## config.mk

```make
export PLATFORM = ihp-sg13g2
export DESIGN_NAME = jk_bank_driver_flat
export DESIGN_NICKNAME = d
export VERILOG_FILES = /design/src/rtl/jk_bank_driver_if.sv /design/src/rtl/jk_bank_driver.sv /design/src/flat_wrapper.sv
export SDC_FILE = /design/constraint.sdc
export NUM_CORES = 1
export LEC_CHECK = 0
export ABC_CLOCK_PERIOD_IN_PS = 1470
export BUFFER_PORTS_ARGS = -buffer_cell sg13g2_buf_4
export CAP_MARGIN = 15
export CORE_AREA = 18 18 98 101
export DETAILED_ROUTE_END_ITERATION = 8
export DIE_AREA = 0 0 116 119
export GPL_TIMING_DRIVEN = 0
export PLACE_DENSITY = 0.67
export SYNTH_ARGS = -nofsm -noshare
export SYNTH_HDL_FRONTEND = slang
export SYNTH_SLANG_ARGS = --single-unit
```

## constraint.sdc

```tcl
create_clock -name clk -period 1.47 [get_ports clk]
set_clock_uncertainty 0.05 [all_clocks]
set_input_delay 0.294 -clock clk [delete_from_list [all_inputs] [get_ports clk]]
set_output_delay 0.294 -clock clk [all_outputs]
set_load 0.01 [all_outputs]
```

## src/rtl/jk_bank_driver_if.sv

```systemverilog
// Handshake and excitation bundle between control logic, jk_bank_driver
// and the JK flip-flop bank it drives.
// master: control/bank side. slave: the driver.
interface jk_bank_driver_if #(
  parameter int WIDTH = 4
);
  logic [WIDTH-1:0] tgt_data;
  logic             tgt_valid;
  logic             tgt_ready;
  logic [WIDTH-1:0] j;
  logic [WIDTH-1:0] k;
  logic [WIDTH-1:0] q_fb;
  logic             done;
  logic             err;
  logic [WIDTH-1:0] err_mask;
  logic [7:0]       err_cnt;

  modport master (
    output tgt_data, tgt_valid, q_fb,
    input  tgt_ready, j, k, done, err, err_mask, err_cnt
  );

  modport slave (
    input  tgt_data, tgt_valid, q_fb,
    output tgt_ready, j, k, done, err, err_mask, err_cnt
  );
endinterface

```

## src/rtl/jk_bank_driver.sv

```systemverilog
// jk_bank_driver: accepts a target word, drives one edge of J/K excitation
// into a JK flip-flop bank, waits SETTLE cycles, then checks the bank's Q.
// Build option: define JK_TOGGLE_EN to drive differing bits as toggles
// (j=k=1); otherwise differing bits use set/reset encoding (j=t, k=~t).
module jk_bank_driver #(
  parameter int WIDTH  = 4,
  parameter int SETTLE = 1
) (
  input logic             clk,
  input logic             reset,
  jk_bank_driver_if.slave bus
);

  localparam int CNT_W = 4;

  typedef enum logic [1:0] {
    S_IDLE  = 2'd0,
    S_DRIVE = 2'd1,
    S_WAIT  = 2'd2
  } state_t;

  state_t           state_p0;
  state_t           state_nxt;
  logic [CNT_W-1:0] cnt_p0;
  logic [CNT_W-1:0] cnt_nxt;
  logic             accept;
  logic             check;

  logic [WIDTH-1:0] target_p0;
  logic [WIDTH-1:0] j_p0;
  logic [WIDTH-1:0] k_p0;
  logic             done_p1;
  logic             err_p1;
  logic [WIDTH-1:0] err_mask_p1;
  logic [7:0]       err_cnt_p1;
  logic [WIDTH-1:0] diff;

  // J excitation for bits whose current Q differs from the target
  function automatic logic [WIDTH-1:0] exc_j(input logic [WIDTH-1:0] q,
                                             input logic [WIDTH-1:0] t);
`ifdef JK_TOGGLE_EN
    return q ^ t;
`else
    return (q ^ t) & t;
`endif
  endfunction

  // K excitation for bits whose current Q differs from the target
  function automatic logic [WIDTH-1:0] exc_k(input logic [WIDTH-1:0] q,
                                             input logic [WIDTH-1:0] t);
`ifdef JK_TOGGLE_EN
    return q ^ t;
`else
    return (q ^ t) & ~t;
`endif
  endfunction

  // Failure counter sticks at 255 instead of wrapping
  function automatic logic [7:0] sat_inc(input logic [7:0] v);
    return (v == 8'hFF) ? v : v + 8'd1;
  endfunction

  assign diff          = bus.q_fb ^ target_p0;
  assign bus.tgt_ready = (state_p0 == S_IDLE);
  assign bus.j         = j_p0;
  assign bus.k         = k_p0;
  assign bus.done      = done_p1;
  assign bus.err       = err_p1;
  assign bus.err_mask  = err_mask_p1;
  assign bus.err_cnt   = err_cnt_p1;

  // State and settle counter registers
  always_ff @(posedge clk) begin
    if (reset) begin
      state_p0 <= S_IDLE;
      cnt_p0   <= '0;
    end else begin
      state_p0 <= state_nxt;
      cnt_p0   <= cnt_nxt;
    end
  end

  // Next-state logic; accept and check are the two edge events
  always_comb begin
    state_nxt = state_p0;
    cnt_nxt   = cnt_p0;
    accept    = 1'b0;
    check     = 1'b0;
    case (state_p0)
      S_IDLE: begin
        if (bus.tgt_valid) begin
          accept    = 1'b1;
          state_nxt = S_DRIVE;
        end
      end
      S_DRIVE: begin
        state_nxt = S_WAIT;
        cnt_nxt   = CNT_W'(SETTLE);
      end
      S_WAIT: begin
        if (cnt_p0 <= CNT_W'(1)) begin
          check     = 1'b1;
          state_nxt = S_IDLE;
        end else begin
          cnt_nxt = cnt_p0 - CNT_W'(1);
        end
      end
      default: state_nxt = S_IDLE;
    endcase
  end

  // Stage p0: target capture and one-edge excitation; stage p1: check result
  always_ff @(posedge clk) begin
    if (reset) begin
      target_p0   <= '0;
      j_p0        <= '0;
      k_p0        <= '0;
      done_p1     <= 1'b0;
      err_p1      <= 1'b0;
      err_mask_p1 <= '0;
      err_cnt_p1  <= '0;
    end else begin
      j_p0    <= '0;
      k_p0    <= '0;
      done_p1 <= 1'b0;
      if (accept) begin
        target_p0 <= bus.tgt_data;
        j_p0      <= exc_j(bus.q_fb, bus.tgt_data);
        k_p0      <= exc_k(bus.q_fb, bus.tgt_data);
      end
      if (check) begin
        done_p1     <= 1'b1;
        err_p1      <= |diff;
        err_mask_p1 <= diff;
        if (|diff) err_cnt_p1 <= sat_inc(err_cnt_p1);
      end
    end
  end

endmodule

```

## src/flat_wrapper.sv

```systemverilog
// flat-port wrapper written by rule: the top's interface ports become plain ports
module jk_bank_driver_flat 
#(
  parameter int WIDTH  = 4,
  parameter int SETTLE = 1
)
  (clk, reset, bus_tgt_data, bus_tgt_valid, bus_q_fb, bus_tgt_ready, bus_j, bus_k, bus_done, bus_err, bus_err_mask, bus_err_cnt);
  jk_bank_driver_if #(.WIDTH(WIDTH)) bus_i ();
  input logic clk;
  input logic reset;
  input wire logic [$bits(bus_i.tgt_data)-1:0] bus_tgt_data;
  input wire logic [$bits(bus_i.tgt_valid)-1:0] bus_tgt_valid;
  input wire logic [$bits(bus_i.q_fb)-1:0] bus_q_fb;
  output wire logic [$bits(bus_i.tgt_ready)-1:0] bus_tgt_ready;
  output wire logic [$bits(bus_i.j)-1:0] bus_j;
  output wire logic [$bits(bus_i.k)-1:0] bus_k;
  output wire logic [$bits(bus_i.done)-1:0] bus_done;
  output wire logic [$bits(bus_i.err)-1:0] bus_err;
  output wire logic [$bits(bus_i.err_mask)-1:0] bus_err_mask;
  output wire logic [$bits(bus_i.err_cnt)-1:0] bus_err_cnt;
  assign bus_i.tgt_data = bus_tgt_data;
  assign bus_i.tgt_valid = bus_tgt_valid;
  assign bus_i.q_fb = bus_q_fb;
  assign bus_tgt_ready = bus_i.tgt_ready;
  assign bus_j = bus_i.j;
  assign bus_k = bus_i.k;
  assign bus_done = bus_i.done;
  assign bus_err = bus_i.err;
  assign bus_err_mask = bus_i.err_mask;
  assign bus_err_cnt = bus_i.err_cnt;
  jk_bank_driver #(.WIDTH(WIDTH), .SETTLE(SETTLE)) u_core (.clk(clk), .reset(reset), .bus(bus_i));
endmodule
```

==> flow_summary.json, run 1 <==
{
  "max_stage_delay_ns": 0.22,
  "viasPerCell": 5.16,
  "crit_buf_inv": 2,
  "dpl_cell_area_um2": 3490,
  "via_count": 1229,
  "max_slew_margin_pct": 88.9,
  "synth_warnings": 1,
  "cts_hold_buf": 0,
  "ys_ff_latch": 32,
  "power.total_w": 0.00175,
  "layout_setup_ws_ns": 0.175,
  "metal3_length_um": 1970,
  "r2r-start": "u_core.state_p0[0]$_SDFFE_PP0P_",
  "wire_per_inst_um": 19.8,
  "synth.distinct_cells": 30,
  "postRouteAntennaNets": 0,
  "initial_core_util_pct": 43.7,
  "crit_arrival_ns": 1.35,
  "drtIter0Drc": 29,
  "row_count": 21,
  "num-fill-cells": 346,
  "grt.overflow.total": 0,
  "worstPathMaxFanout": 8,
  "cts_setup_buffers": 0,
  "final_max_slew_viol_count": 0,
  "peakVddDrop_mv": 4.51,
  "instances_no_fill": 238,
  "route.detailed.drc": 0,
  "clk_pin_slew_ns": 0.04,
  "grt_first_pass_wirelength_um": 7590,
  "fin_area_um2": 3620,
  "syn-cell-area_um2": 2770,
  "wl_metal4_um": 95,
  "drv_fanout": 0,
  "crit_required_ns": 1.52,
  "tap_cells": 0,
  "cp_cell_sequence": "nand2b_2 -> nand2b_1 -> buf_4 -> buf_1 -> nor4_1 -> mux2_1",
  "slowest_stage": "nor4_1",
  "hold_viol_final": 0,
  "pre_cts_ws_ns": 0.0321,
  "grt_usage_pct": 5.18,
  "multi_input_area_um2": 1050,
  "antenna_cells": 0,
  "drive_above_1_share_pct": 21.0,
  "portBuffers": 32,
  "netlist_instances": 161,
  "area_growth_pct": 31.0,
  "fmax_mhz": 772,
  "io_pins": 34,
  "avgSynthCellArea_um2": 17.2,
  "hp-start": "bus_tgt_data[1]",
  "grt_pass1_vias": 1245,
  "dr.pass1.iters": 4,
  "seq_area_frac_synth_pct": 56.7,
  "start_kind": "flip-flop",
  "antenna_found_initial": 0,
  "min_path_type": "in -> reg",
  "p_leak_nw": 187,
  "power.density_nw_per_um2": 484,
  "clock_latency_ns": 0.22,
  "cap_violations": 0,
  "post-place-cells": 229,
  "cts_num_sinks": 32,
  "die_w_um": 116,
  "core_um2": 6330,
  "fin_crit_sh_pct": 88.1,
  "cts_root_buffer": "buf_4",
  "grt_setup_unrepaired": "false",
  "crit_start": "u_core.state_p0[0]$_SDFFE_PP0P_",
  "setup_violations": 0,
  "fp.dieArea_um2": 13800,
  "dieHeight_um": 119,
  "cts_tree": "done",
  "cts_resized": 0,
  "cp_top_family": "simple AND/OR/NAND/NOR gates",
  "gp_congestion": 0.483,
  "regArea_um2": 1570,
  "status": "finished, final reports clean",
  "fin_crit_ns": 1.30,
  "worstMarginPinSlew_ns": 0.278,
  "place_hpwl_um": 3800,
  "clockBufferDepth": 2,
  "fin_nets": 251,
  "numCtsBuffers": 9,
  "cts_htree_levels": 3,
  "cp-end-kind": "flip-flop",
  "metal2Wirelength_um": 2660,
  "grt_max_degree": 9,
  "worstSetupPathType": "reg -> reg",
  "fin_setup_tns_ns": 0,
  "routed_wl_um": 4720
}
[placed cells by master (no fill, tap or decap), drive strengths merged]
cell,netlist,final
and4,1,1
nor2b,5,5
nand2b,4,4
nand4,5,5
nor2,25,25
a21oi,10,10
nor3,18,18
a21o,1,1
buf,5,51
a221oi,2,2
xor2,4,4
inv,17,17
tiehi,1,32
or4,2,2
nand2,10,10
or2,1,1
nor4,7,7
dfrbpq,32,32
or3,1,1
o21ai,1,1
mux2,4,4
nand3,5,5
[power by group]
group          total (W)  internal (W)  switching [W]
Combinational   0.000119     0.0000540      0.0000654
Clock           0.000413      0.000223       0.000190
Sequential       0.00122       0.00121      0.0000103
Total            0.00175       0.00149       0.000266
[registers in the layout, summed over array words and instances, names as in the netlist]
name                 flops
u_core.cnt_p0            4
u_core.target_p0         4
u_core.bus.j             4
u_core.bus.err_cnt       8
u_core.bus.done          1
u_core.bus.k             4
u_core.bus.err_mask      4
u_core.state_p0          2
u_core.bus.err           1
[Yosys cell counts]
cell / n / area share [%]
a21o_1: 1 / 0.46
nand2b_1: 3 / 0.98
nor3_1: 17 / 5.6
o21ai_1: 1 / 0.33
or4_1: 1 / 0.52
nor4_1: 6 / 2.4
nand4_1: 5 / 2.0
nor2_2: 1 / 0.39
nand3_1: 5 / 1.6
buf_4: 2 / 1.0
nand2_2: 1 / 0.39
a221oi_1: 2 / 1.0
buf_1: 2 / 0.52
xor2_1: 4 / 2.1
tiehi: 1 / 0.26
and4_1: 1 / 0.52
nor2_1: 24 / 6.3
nor4_2: 1 / 0.79
a21oi_1: 10 / 3.3
nand2b_2: 1 / 0.52
mux2_1: 4 / 2.6
buf_2: 1 / 0.33
nor3_2: 1 / 0.59
inv_1: 17 / 3.3
nor2b_1: 5 / 1.6
nand2_1: 9 / 2.4
or3_1: 1 / 0.46
or4_2: 1 / 0.59
or2_1: 1 / 0.33
dfrbpq_1: 32 / 57
[cell type report]
cell class	count	area share, %
inverter	17	2.56
buffer	5	1.45
clock buffer	9	3.61
sequential	32	43.3
tie	32	6.41
timing repair buffer	37	13.8
multi-input combinational	106	28.9
[cell families after synthesis]
group / share of synthesized area [%]
and+or+nand+nor: 28.0
DFF: 56.7
buffers and inverters: 5.25
AOI/OAI and AO/OA: 5.12
xor gates and xnor gates: 2.10
muxes: 2.62
other: 0.262
[final timing paths]
check | endpoint | slack, ns | cells after the start
setup / recovery | u_core.bus.err_cnt[2]$_SDFFE_PP0P_ | 0.17 | 6
hold / removal | u_core.bus.k[1]$_SDFF_PP0_ | 0.16 | 2
setup reg to reg | u_core.bus.err_cnt[2]$_SDFFE_PP0P_ | 0.17 | 6
hold reg to reg | u_core.target_p0[3]$_SDFFE_PP0P_ | 0.26 | 2
[through the flow]
step	hold slack (ns)	util (%)
4_1_cts	0.152	57.3
5_1_grt	0.139	57.3
2_1_floorplan	0.238	-
3_3_place_gp	0.247	54.6
3_5_place_dp	0.253	55.2
6_report	0.164	57.3
[metal layers]
metal,GRT usage [%],share of wire [%]
Metal2,14.2,56
Metal3,7.55,42
Metal4,0,2.0
Metal5,0,0
No activity file was read; power rests on OpenSTA's default activity.
==> run 2: changes to the inputs <==
--- a/config.mk
+++ b/config.mk
@@ -13,6 +13,7 @@
 export DIE_AREA = 0 0 116 119
 export GPL_TIMING_DRIVEN = 0
 export PLACE_DENSITY = 0.67
+export RECOVER_POWER = 100
 export SYNTH_ARGS = -nofsm -noshare
 export SYNTH_HDL_FRONTEND = slang
 export SYNTH_SLANG_ARGS = --single-unit
==> run 2 against run 1 <==
Effect of this change: worst setup slack got worse by 0.0079 ns; first-iteration DRC count fell by 10%; global-route usage stayed put; critical path type unchanged; largest cell class unchanged; largest power group unchanged; highest routed layer unchanged.
==> flow_summary.json, run 2 (synthesized netlist as in run 1, its figures left out) <==
{
  "power.internal_w": 0.00148,
  "grt_first_pass_wirelength_um": 7590,
  "power.density_nw_per_um2": 487,
  "numCtsBuffers": 9,
  "portBuffers": 32,
  "reg2regPathDepth": 6,
  "start_kind": "flip-flop",
  "area_growth_pct": 29.6,
  "crit_arrival_ns": 1.35,
  "multi_input_area_um2": 1050,
  "dr.pass1.iters": 4,
  "hp-start": "bus_tgt_data[1]",
  "postRouteAntennaNets": 0,
  "place_hpwl_um": 3800,
  "p_clk_share_pct": 23.7,
  "grt.overflow.total": 0,
  "regArea_um2": 1570,
  "worstPathMaxFanout": 8,
  "peakVddDrop_mv": 4.55,
  "final_max_slew_viol_count": 0,
  "p_sw_w": 0.000265,
  "cts_setup_buffers": 0,
  "gp_congestion": 0.483,
  "clockBufferDepth": 2,
  "core_um2": 6330,
  "fin_setup_tns_ns": 0,
  "num-fill-cells": 350,
  "cts_resized": 0,
  "drtIter0Drc": 26,
  "reg2reg_to": "u_core.bus.err_cnt[2]$_SDFFE_PP0P_",
  "wire_per_inst_um": 19.9,
  "status": "finished, final reports clean",
  "route.detailed.drc": 0,
  "drive_above_1_share_pct": 10.5,
  "via_count": 1232,
  "tap_cells": 0,
  "grt_pass1_vias": 1245,
  "hold_path_depth": 2,
  "initial_core_util_pct": 43.7,
  "fin_crit_ns": 1.30,
  "fp.dieArea_um2": 13800,
  "grt_util_metal3_pct": 7.55,
  "max_slew_margin_pct": 89.4,
  "row_count": 21,
  "hold_viol_final": 0,
  "antenna_found_initial": 0,
  "io_pins": 34,
  "routed_wl_um": 4730,
  "crit_required_ns": 1.52,
  "grt_setup_unrepaired": "false",
  "grt_usage_pct": 5.18,
  "antenna_cells": 0,
  "viasPerCell": 5.18,
  "metal2_usage_pct": 14.2,
  "cp-end-kind": "flip-flop",
  "reg2reg_slack_ns": 0.17,
  "mostFrequentLayoutCells": "32 x dfrbpq_1, 32 x tiehi, 24 x nor2_1",
  "fin_hold_ws_ns": 0.163,
  "worstMarginPinSlew_ns": 0.265,
  "drv_fanout": 0,
  "worstSetupPathType": "reg -> reg",
  "clk_pin_slew_ns": 0.04,
  "p_leak_nw": 184,
  "r2r-start": "u_core.state_p0[0]$_SDFFE_PP0P_",
  "min_to": "u_core.bus.k[1]$_SDFF_PP0_",
  "fin_crit_sh_pct": 88.7,
  "clock_latency_ns": 0.22,
  "largest_reg_flops": 8,
  "die_w_um": 116,
  "cts_tree": "done",
  "min_path_type": "in -> reg",
  "use_metal4_pct": 0,
  "cts_num_sinks": 32,
  "setup_violations": 0,
  "grt_max_degree": 9,
  "cts_root_buffer": "buf_4",
  "cap_violations": 0,
  "cts_htree_levels": 3,
  "switching_share_pct": 15.2,
  "fmax_mhz": 767,
  "cts_hold_buf": 0,
  "dieHeight_um": 119,
  "combPwrFrac_pct": 6.5,
  "grt_most_used_layer": "Metal2",
  "fin_nets": 251,
  "pwr-share-seq_pct": 69.8
}
[run 2: routing by layer]
layer,up-vias,routed length [µm]
Metal5,-,0
Metal2,520,2770
Metal1,698,-
Metal4,0,26
Metal3,14,1940
[run 2: through the flow]
step / cell area (µm²) / total power [W] / cells / utilization, % / setup slack (ns)
after CTS: 3620 / 0.00177 / 238 / 57.3 / 0.167
final: 3580 / 0.00175 / 238 / 56.7 / 0.167
after detailed placement: 3490 / 0.00135 / 229 / 55.2 / 0.0321
after global placement: 3450 / 0.00135 / 224 / 54.6 / 0.170
after floorplan: 2990 / 0.00129 / 192 / - / 0.382
after global routing: 3580 / 0.00182 / 238 / 56.7 / 0.0303
[run 2: critical path: stages (launching register included)]
cell	delay [ns]
dfrbpq_1	0.20
nand2b_2	0.17
nand2b_1	0.13
buf_4	0.09
buf_1	0.13
nor4_1	0.22
mux2_1	0.20
[run 2: area by class of cell]
class | count | area share (%)
multi-input combinational | 106 | 29.2
inverter | 17 | 2.58
sequential | 32 | 43.7
clock buffer | 9 | 3.65
buffer | 5 | 1.22
timing repair buffer | 37 | 13.2
tie | 32 | 6.48
[run 2: power by group through the flow]
stage	sequential [W]	clock [W]	combinational, W
3_3_place_gp	0.00123	0	0.000115
2_1_floorplan	0.00123	0	0.0000625
3_5_place_dp	0.00123	0	0.000120
6_report	0.00122	0.000413	0.000114
4_1_cts	0.00122	0.000431	0.000120
5_1_grt	0.00122	0.000471	0.000129
[run 2: how the worst max path moves through the flow]
stage | endpoint | startpoint | cells after the start
global placement | u_core.bus.err_cnt[6]$_SDFFE_PP0P_ | bus_q_fb[2] | 5
floorplan | u_core.bus.err_cnt[4]$_SDFFE_PP0P_ | bus_q_fb[2] | 4
detailed placement | u_core.bus.done$_SDFF_PP0_ | reset | 7
CTS | u_core.bus.k[2]$_SDFF_PP0_ | u_core.state_p0[1]$_SDFFE_PP0P_ | 6
finish | u_core.bus.err_cnt[2]$_SDFFE_PP0P_ | u_core.state_p0[0]$_SDFFE_PP0P_ | 6
global route | u_core.bus.k[2]$_SDFF_PP0_ | u_core.state_p0[1]$_SDFFE_PP0P_ | 6
